===== config.mk =====
export PLATFORM = ihp-sg13g2
export DESIGN_NAME = control_sequencer
export DESIGN_NICKNAME = d
export VERILOG_FILES = /design/src/rtl/control_sequencer.sv
export SDC_FILE = /design/constraint.sdc
export NUM_CORES = 1
export LEC_CHECK = 0
export BUFFER_PORTS_ARGS = -buffer_cell sg13g2_buf_1
export CORE_AREA = 20 20 83 86
export DETAILED_ROUTE_END_ITERATION = 7
export DIE_AREA = 0 0 103 106
export GPL_ROUTABILITY_DRIVEN = 0
export PLACE_DENSITY_LB_ADDON = 0.2
export SLEW_MARGIN = 20
export SYNTH_ARGS = -nofsm -noshare
export SYNTH_HDL_FRONTEND = slang
export SYNTH_SLANG_ARGS = --single-unit

===== constraint.sdc =====
create_clock -name clk -period 2.15 [get_ports clk]
set_input_delay 0.3225 -clock clk [delete_from_list [all_inputs] [get_ports clk]]
set_output_delay 0.3225 -clock clk [all_outputs]
set_load 0.1 [all_outputs]

===== src/rtl/control_sequencer.sv =====
// rtl/control_sequencer.sv - microprogrammed fetch/execute control sequencer for the 8-bit bus CPU
//
// Purpose: steps through fetch (F0-F2), execute (E0-E3) and HALT states and
// decodes the current state plus opcode into the bus load/enable strobes.
//
// Ports:
//    clk      in   single clock, rising edge
//    clr      in   synchronous active-low reset
//    run      in   1 = advance one state per clock, 0 = freeze
//    opcode   in   [3:0] instruction register bits [7:4]
//    cp ep lm ce li ei la lb ev ea n eacc lo
//             out  PC inc, PC->bus, MAR load, RAM->bus, IR load, IR->bus,
//                  A load, B load, result load, result->bus, subtract,
//                  accumulator->bus, output load
//    hlt      out  machine halted
//    t_state  out  [2:0] current state code (debug)

module control_sequencer (
   input  logic       clk,
   input  logic       clr,
   input  logic       run,
   input  logic [3:0] opcode,
   output logic       cp,
   output logic       ep,
   output logic       lm,
   output logic       ce,
   output logic       li,
   output logic       ei,
   output logic       la,
   output logic       lb,
   output logic       ev,
   output logic       ea,
   output logic       n,
   output logic       eacc,
   output logic       lo,
   output logic       hlt,
   output logic [2:0] t_state
);

   localparam logic [2:0] S_F0   = 3'd0;
   localparam logic [2:0] S_F1   = 3'd1;
   localparam logic [2:0] S_F2   = 3'd2;
   localparam logic [2:0] S_E0   = 3'd3;
   localparam logic [2:0] S_E1   = 3'd4;
   localparam logic [2:0] S_E2   = 3'd5;
   localparam logic [2:0] S_E3   = 3'd6;
   localparam logic [2:0] S_HALT = 3'd7;

   localparam logic [3:0] OP_LDA = 4'b0000;
   localparam logic [3:0] OP_ADD = 4'b0001;
   localparam logic [3:0] OP_SUB = 4'b0010;
   localparam logic [3:0] OP_OUT = 4'b1110;
   localparam logic [3:0] OP_HLT = 4'b1111;

   logic [2:0] state_q, state_d;
   logic [3:0] op_q, op_d;
   logic       strobe_en;
   logic       op_q_arith;

   assign op_q_arith = (op_q == OP_ADD) || (op_q == OP_SUB);

   // Next-state logic. HALT is left only through clr; run is ignored there.
   always_comb begin
      state_d = state_q;
      op_d    = op_q;
      if (run && (state_q != S_HALT)) begin
         case (state_q)
            S_F0: state_d = S_F1;
            S_F1: state_d = S_F2;
            S_F2: state_d = S_E0;
            S_E0: begin
               // The live opcode is only trusted in E0; capture it for E1-E3.
               op_d = opcode;
               case (opcode)
                  OP_LDA, OP_ADD, OP_SUB: state_d = S_E1;
                  OP_HLT:                 state_d = S_HALT;
                  default:                state_d = S_F0;
               endcase
            end
            S_E1:    state_d = op_q_arith ? S_E2 : S_F0;
            S_E2:    state_d = S_E3;
            S_E3:    state_d = S_F0;
            default: state_d = S_F0;
         endcase
      end
   end

   always_ff @(posedge clk) begin
      if (!clr) begin
         state_q <= S_F0;
         op_q    <= 4'b0000;
      end else begin
         state_q <= state_d;
         op_q    <= op_d;
      end
   end

   // Strobe decode. Gating with clr keeps the bus quiet during reset even
   // before the first edge has forced the state back to F0.
   assign strobe_en = run && clr;

   always_comb begin
      cp   = 1'b0;
      ep   = 1'b0;
      lm   = 1'b0;
      ce   = 1'b0;
      li   = 1'b0;
      ei   = 1'b0;
      la   = 1'b0;
      lb   = 1'b0;
      ev   = 1'b0;
      ea   = 1'b0;
      n    = 1'b0;
      eacc = 1'b0;
      lo   = 1'b0;
      if (strobe_en) begin
         case (state_q)
            S_F0: begin
               ep = 1'b1;
               lm = 1'b1;
            end
            S_F1: cp = 1'b1;
            S_F2: begin
               ce = 1'b1;
               li = 1'b1;
            end
            S_E0: begin
               case (opcode)
                  OP_LDA, OP_ADD, OP_SUB: begin
                     ei = 1'b1;
                     lm = 1'b1;
                  end
                  OP_OUT: begin
                     eacc = 1'b1;
                     lo   = 1'b1;
                  end
                  default: ;
               endcase
            end
            S_E1: begin
               if (op_q == OP_LDA) begin
                  ce = 1'b1;
                  la = 1'b1;
               end else if (op_q_arith) begin
                  ce = 1'b1;
                  lb = 1'b1;
               end
            end
            S_E2: begin
               ev = op_q_arith;
               n  = (op_q == OP_SUB);
            end
            S_E3: begin
               ea = op_q_arith;
               la = op_q_arith;
            end
            default: ;
         endcase
      end
   end

   assign hlt     = clr && (state_q == S_HALT);
   assign t_state = clr ? state_q : 3'd0;

endmodule

==> results of run 1 <==
[synth_stat cells]
cell / number
nor2_2: 1
nand2b_1: 3
a21oi_1: 5
and4_1: 1
nand3_1: 1
tiehi: 1
and3_1: 1
nor2b_1: 4
buf_1: 3
nand2_1: 5
or2_1: 3
buf_2: 1
nor3_1: 5
nand4_1: 4
o21ai_1: 6
nor2_1: 11
xnor2_1: 2
and2_1: 6
nor4_1: 2
inv_1: 5
mux2_1: 4
dfrbpq_1: 7
nand3b_1: 1
[cell families (layout without fill, tap and decap cells)]
group                  after synthesis  count (layout)  synth area share [%]
AND/OR/NAND/NOR                     48              48                  41.5
AO/OA/AOI/OAI                       11              11                  9.58
buffers and inverters                9              36                  5.57
flip-flops                           7               7                  32.9
multiplexers                         4               4                  6.97
XOR/XNOR                             2               2                  2.79
other                                1               7                 0.697
[worst max-delay path: stages, from the launching register on]
cell and delay (ns):
dfrbpq_1 0.25, buf_1 0.18, nand3b_1 0.22, nor3_2 0.14
buf_1 0.37
[metrics by stage]
| step | setup slack (ns) | hold slack [ns] | util (%) | cells | area, um^2 |
|---|---|---|---|---|---|
| final | 0.509 | 0.413 | 34.2 | 115 | 1290 |
| after global routing | 0.361 | 0.425 | 34.2 | 115 | 1290 |
| after CTS | 0.481 | 0.417 | 34.2 | 115 | 1290 |
| after detailed placement | 0.583 | 0.399 | 33.3 | 111 | 1260 |
| after global placement | 0.605 | 0.397 | 33.3 | 111 | 1260 |
| after floorplan | 0.0684 | 0.350 | - | 88 | 1090 |
[power by group through the flow]
stage               logic, mW  clock network (mW)  registers (mW)
global placement       0.0702                   0           0.190
CTS                    0.0706              0.0649           0.187
floorplan              0.0564                   0           0.188
global route           0.0776              0.0708           0.188
finish                 0.0705              0.0621           0.187
detailed placement     0.0704                   0           0.190
[metal layers]
| metal | vias to the layer above | global-route usage (%) |
|---|---|---|
| Metal1 | 339 | - |
| Metal4 | 0 | 0 |
| Metal3 | 4 | 5.37 |
| Metal5 | - | 0 |
| Metal2 | 281 | 8.83 |
[flip-flops by register name, summed over array words and instances, names as in the netlist]
name / cells
op_q: 4
state_q: 3
[area by class of cell]
type | count | share of cell area (%)
clock buffers | 3 | 2.11
clock inverters | 1 | 0.422
inverters | 5 | 2.11
multi-input cells | 65 | 49.6
flip-flops and latches | 7 | 26.6
tie cells | 7 | 3.94
repair buffers | 27 | 15.2
[final timing paths]
path	startpoint	end	slack, ns	cells after the start
worst min register to register	op_q[3]	op_q[3]	0.41	2
worst max-delay path	state_q[1]	lo	0.51	4
worst min-delay path	op_q[3]	op_q[3]	0.41	2
worst max register to register	state_q[1]	op_q[2]	0.93	5
==> impl_results.md, run 1 <==
* Status: finished clean
* Clk buf depth at 2
* Share of the synthesized area in the top cell type at between 30% and 40%
* Grt total ovfl at 0
* Syn Area/Cell at approximately 13 um^2
* Synth Register Bits at 7
* DR WL Metal3 at between 1 and 1.5 mm
* Overall Power at between 0.3 and 0.4 mW
* Share of cells above drive strength 1 at 4.35%
* Post-CTS Resized at 0
* Well tap count at 0
* I/O pin total at 24
* Chip width at about 100 um
* Top layer reached by signal wires: Metal4
* Synth area leader: dfrbpq_1
* Initial antenna violation count at 0
* Synth cell types at 23
* Combinational Power Share at between 20% and 30%
* Gr usage total at under 10%
* I/O Buffers at 23
* Ys Warns at 1
* Clk pwr share at approximately a fifth
* Skew-Pair Late Insertion Delay at ~0.15 ns
* Sequential area share after synthesis at between 30 and 40%
* Root Driver: buf_2
* Largest net degree at the start of global routing at 9
* # Max-Cap Violations at 0
* TritonCTS clock tree: built
* Worst Setup End Kind: output port
* Peak Freq at around 610 MHz
* First-pass DRT Iterations at 4
* Metal4 wire length at between 15 and 20 um
* Post-route ant nets at 0
* Via count at ~620
* Pwr Density at ~250 nW/um^2
* NetSw at roughly 0.090 mW
* Fin crit period at roughly 1.6 ns
* Clock transition at the registers of the reported paths at roughly 0.05 ns
* Top cells by area, synth: dfrbpq_1, nor2_1, mux2_1
* Die Height at around 110 um
* Cell-internal power at between 0.2 and 0.25 mW
* Global-route wire length before repair at slightly above 4 mm
* Setup Viol. Count Final at 0
* Post-CTS setup buffers at 0
* Layout Nets at roughly 120
* Unrepaired setup endpoints after global routing: false
* Starting Density at between 20% and 30%
* DRC Markers at 0
* Seq pwr share at 58.5%
* Via-per-instance ratio at around 5.4
* Hold Buf Count CTS at 0
* Metal2 wire length at between 1 and 1.5 mm
* Setup CP Type: reg -> out
* Clock sinks at 7
* Core area at 3770 um^2
* Max FO, Critical Path at 8
* Final WL at about 2.5 mm
* Pins Over Slew Limit at 0
* Sequential cell area at 343 um^2
* Final HPWL DP at between 2 and 2.5 mm
* Initial DRC Count at between 60 and 70
* Hold Fails Final Rpt at 0
* # diodes at 0
* H-tree levels at 1
* Max-fanout violation count at 0
* Pleak at between 150 and 200 nW
* Setup TNS at 0 ns
* Startpoint Class: flop
* Commonest non-fill, non-tap cell in the layout: buf_1
* Fillcell total at ~270
* Min-delay worst type: reg -> reg
* Synthesized instance count at around 80
* Synthesized cell area at between 1000 and 1500 um^2
* Most frequent cells in the layout: buf_1, nor2_1, dfrbpq_1, tiehi
* Fin crit share at between 70% and 80%
* Worst EP required at approximately 1.8 ns
* Area of the multi-input gates at approximately 640 um^2
* Rows at 16
* Sw Ratio at between 20 and 30%
* Arrival time at the worst endpoint at about 1.3 ns
* Die ar. at between 10000 and 15000 um^2
* Clock skew at 0.00666 ns
* Area growth syn-to-layout at 23.9%
* Relative slew slack at roughly 83%
* Vias in the first global route at between 600 and 700
* Worst vdd ir at slightly above 0.8 mV
* Tightest Pin Transition at between 0.4 and 0.5 ns
* CTS Buf Count at 3
* DR WL/cell at between 20 and 25 um
Power figures use the tool's default switching activity.
==> run 2: changes to the inputs <==
Clock period 2.15 ns to 1.5 ns, I/O delays scaled along.
==> impl_results.md, run 2 (same netlist as run 1, synthesis figures left out) <==
* Min-delay worst type: in -> reg
* Pleak at about 150 nW
* Seq pwr share at about 57%
* Via-per-instance ratio at around 5.5
* Post-Layout Cell Count at about 120
* H-tree levels at 1
* Pwr Density at ~310 nW/um^2
* Post-CTS setup buffers at 0
* Hold Fails Final Rpt at 0
* Area growth syn-to-layout at 46.0%
* Final HPWL DP at around 2.2 mm
* Commonest non-fill, non-tap cell in the layout: buf_1
* Max reg flops at 4
* # Max-Cap Violations at 0
* TritonCTS clock tree: built
* # diodes at 0
* Max FO, Critical Path at 7
* Setup TNS at 0 ns
* Clock sinks at 7
* Gr usage total at about 3.1%
* Tightest Pin Transition at 0.260 ns
* Largest Register: op_q
* Clk pwr share at a little under a fifth
* Relative slew slack at between 80% and 90%
* Via count at about 640
* Worst vdd ir at about 1.3 mV
* Arrival time at the worst endpoint at 1.07 ns
* Starting Density at roughly 28%
* Final WL at about 2.5 mm
* Rows at 16
* Setup Viol. Count Final at 0
* Unrepaired setup endpoints after global routing: false
* Skew-Pair Late Insertion Delay at about 0.15 ns
* Max incr delay on CP at 0.23 ns
* Setup CP Type: reg -> out
* Cell-internal power at approximately 0.34 mW
* Worst Setup End Kind: output port
* Largest net degree at the start of global routing at 9
* Highest-delay cell along the critical path: dfrbpq_1
* Initial antenna violation count at 0
* Combinational Power Share at between 20% and 30%
* Clock transition at the registers of the reported paths at approximately 0.050 ns
* Vias in the first global route at between 600 and 700
* Grt Metal3 use at about 4.6%
* Startpoint Class: flop
* I/O pin total at 24
* Metal4 Use GR at 0%
* Initial DRC Count at 51
* Die Height at 106 um
* Most used routing layer in global routing: Metal2
* Post-route ant nets at 0
* Most frequent cells in the layout: buf_1, nor2_1, buf_8, dfrbpq_1, tiehi
* I/O Buffers at 23
* Critical-path cell list: buf_1 > a21oi_1 > nand3_1 > nor2b_1 > nor3_1 > buf_4
* First-pass DRT Iterations at 4
* Peak Freq at a little under 800 MHz
* Well tap count at 0
* Top Registers: op_q x4, state_q x3
* Worst EP required at around 1.3 ns
* Root Driver: buf_2
* Status: finished clean
* DRC Markers at 0
* Clock skew at 0.00153 ns
* Max-fanout violation count at 0
* DR WL/cell at 21.4 um
* Dpl cells at between 100 and 150
* Hold Buf Count CTS at 0
* Pins Over Slew Limit at 0
* Metal2 Use GR at 8.60%
* Grt total ovfl at 0
* Core area at between 3000 and 4000 um^2
* Post-CTS Resized at 0
* Fin crit share at 86.1%
* CTS Buf Count at 3
* Chip width at 103 um
* Fin crit period at 1.29 ns
* Sw Ratio at between 20% and 30%
* Clk buf depth at 2
* Layout Nets at approximately 130
* Global-route wire length before repair at a little under 4 mm
* Share of cells above drive strength 1 at between 20% and 30%
* Die ar. at approximately 11000 um^2
* Final core area utilization at a little over 40%
* NetSw at around 0.13 mW
## run 2: cell types whose count changed in the layout (fill, tap and decap cells not counted), sizes merged
cell	delta
buf	+2
## run 2: final timing paths
kind              startpoint    endpoint  slack (ns)  cells past startpoint
setup reg to reg  state_q[2]     op_q[1]        0.46                      4
hold reg to reg   state_q[0]  state_q[0]        0.41                      2
hold / removal           clr  state_q[1]        0.29                      3
setup / recovery  state_q[1]          ce        0.21                      6
## run 2: power by group through the flow
stage | clock network, mW | registers (mW) | logic (mW)
finish | 0.0869 | 0.268 | 0.116
global route | 0.0993 | 0.268 | 0.124
CTS | 0.0897 | 0.268 | 0.116
detailed placement | 0 | 0.272 | 0.116
global placement | 0 | 0.272 | 0.115
floorplan | 0 | 0.269 | 0.0819
## run 2: layout make-up
type,count,area [um^2]
multi-input combinational,65,659
clock inverter,1,5.44
timing repair buffer,29,408
tie,7,50.8
fill,255,2250
clock buffer,3,27.2
inverter,5,27.2
sequential,7,343
## run 2: metrics by stage
step	instance area (um^2)	setup WS [ns]	hold WS (ns)	power (mW)
CTS	1520	0.191	0.276	0.474
global route	1520	0.130	0.298	0.492
global placement	1490	0.328	0.391	0.387
floorplan	1110	-0.153	0.350	0.351
detailed placement	1490	0.312	0.388	0.388
finish	1520	0.209	0.285	0.471
## run 2: layer usage
layer	wire length, um	vias up
Metal4	56	0
Metal2	1330	284
Metal3	1120	12
Metal5	0	-
Metal1	-	347
## run 2: critical path: cells and delay by family (launching register included)
family,cells,cell delay [ns]
simple gates,3,0.27
buf+inv,2,0.33
compound gates,1,0.08
flops,1,0.23
==> run 3: changes to the inputs <==
==> constraint.sdc (replaced) <==
create_clock -name clk -period 1.5 [get_ports clk]
set_input_delay 0.075 -clock clk [delete_from_list [all_inputs] [get_ports clk]]
set_output_delay 0.075 -clock clk [all_outputs]
set_load 0.1 [all_outputs]
==> impl_results.md, run 3 (same netlist as run 1, synthesis figures left out) <==
* Status: finished clean
* # diodes at 0
* DRC Markers at 0
* Critical-path cell list: nor2_1 > nand4_1 > or2_1 > nor2_1 > buf_2
* Grt total ovfl at 0
* DR WL/cell at ~22 um
* Die Height at 106 um
* Clock sinks at 7
* Core area at roughly 3800 um^2
* Starting Density at between 20 and 30%
* Initial DRC Count at 41
* Clk buf depth at 2
* Via-per-instance ratio at ~5.5
* Setup CP Type: reg -> out
* Setup Viol. Count Final at 0
* Via count at about 640
* Max reg flops at 4
* Worst EP required at about 1.4 ns
* Unrepaired setup endpoints after global routing: false
* Metal4 wire length at between 30 and 40 um
* Gr usage total at between 3 and 4%
* Post-CTS setup buffers at 0
* Pleak at ~150 nW
* I/O Buffers at 23
* Fin crit share at a little over four fifths
* Worst setup path end: lb
* Metal2 wire length at between 1 and 1.5 mm
* Dpl cells at about 110
* Largest Register: op_q
* Fin crit period at 1.26 ns
* Max FO, Critical Path at 3
* Post-Layout Cell Count at approximately 120
* Die ar. at roughly 11000 um^2
* Pins Over Slew Limit at 0
* Initial antenna violation count at 0
* Highest-delay cell along the critical path: nand4_1
* Setup ws final at around 0.24 ns
* Commonest non-fill, non-tap cell in the layout: buf_2
* First-pass DRT Iterations at 4
* Share of cells above drive strength 1 at between 10% and 20%
* Origin of the worst setup path: op_q[3]
* I/O pin total at 24
* Worst vdd ir at roughly 1.7 mV
* DR WL Metal3 at between 1 and 1.5 mm
* Peak Freq at 791 MHz
* H-tree levels at 1
* # Max-Cap Violations at 0
* Hold Buf Count CTS at 0
* Min Hold Slack at between 0.1 and 0.15 ns
* Area growth syn-to-layout at 29.3%
* Final HPWL DP at about 2.2 mm
* Global-route wire length before repair at about 4 mm
* Post-placement cell area at about 1300 um^2
* Post-CTS Resized at 0
* Worst Setup End Kind: output port
* Arrival time at the worst endpoint at 1.19 ns
* Min-delay worst type: in -> reg
* Chip width at ~100 um
* Max incr delay on CP at 0.24 ns
* Hold Fails Final Rpt at 0
* Max-fanout violation count at 0
* Clock skew at roughly 0.0059 ns
* Setup WS pre-CTS at roughly 0.4 ns
* FF-to-FF Start: state_q[2]
* Overall Power at 0.463 mW
* Top Registers: op_q x4, state_q x3
* Post-route ant nets at 0
* Rows at 16
* Slack of the worst reg-to-reg path at 0.44 ns
* Startpoint Class: flop
* Clock transition at the registers of the reported paths at 0.05 ns
* Most frequent CP cell: nor2_1
* Root Driver: buf_2
* Largest net degree at the start of global routing at 9
* Relative slew slack at 83.3%
* Final WL at 2.55 mm
* Most frequent cells in the layout: buf_2, buf_1, nor2_1, dfrbpq_1, tiehi
* Layout Nets at between 100 and 150
* TritonCTS clock tree: built
* R2R depth at 4
* Vias in the first global route at 652
* Skew-Pair Late Insertion Delay at ~0.16 ns
* Final instance area at about 1300 um^2
* CTS Buf Count at 3
* Tightest Pin Transition at roughly 0.42 ns
* Pwr Density at 344 nW/um^2
* Well tap count at 0
* Reg-to-Reg End: op_q[2]
run 3: cell count changes in the layout (fill, tap and decap cells not counted), sizes merged:
cell | previous run | this run
buf | 32 | 31
run 3: per-layer routing:
metal | track usage [%] | vias to the layer above | share of wire [%]
Metal4 | 0 | 0 | 1.4
Metal5 | 0 | - | 0
Metal3 | 4.97 | 10 | 46
Metal2 | 9.20 | 286 | 53
Metal1 | - | 342 | -
run 3: cell type report:
class	count	area (um^2)
fill	269	2430
multi-input combinational	65	659
sequential	7	343
timing repair buffer	28	234
tie	7	50.8
clock buffer	3	27.2
inverter	5	27.2
clock inverter	1	5.44
run 3: how the worst min path moves through the flow:
stage / cells after the start / slack, ns / endpoint / startpoint
6_report: 3 / 0.15 / state_q[0] / clr
3_3_place_gp: 3 / 0.32 / state_q[0] / clr
4_1_cts: 3 / 0.15 / state_q[0] / clr
5_1_grt: 3 / 0.15 / state_q[0] / clr
3_5_place_dp: 3 / 0.32 / state_q[0] / clr
2_1_floorplan: 2 / 0.20 / state_q[0] / run
run 3: where the power goes:
part	switching [mW]	internal, mW
clock	0.0483	0.0416
sequential	0.00644	0.261
combinational	0.0764	0.0295
run 3: through the flow:
stage	TNS (ns)	utilization, %
2_1_floorplan	-0.00290	-
4_1_cts	0	35.7
3_5_place_dp	0	34.8
3_3_place_gp	0	34.8
5_1_grt	0	35.7
6_report	0	35.7
run 3: worst max-delay path, delay by kind of cell (launching register included):
family        cells  cell delay [ns]
simple gates      4             0.60
buf+inv           1             0.22
flops             1             0.20
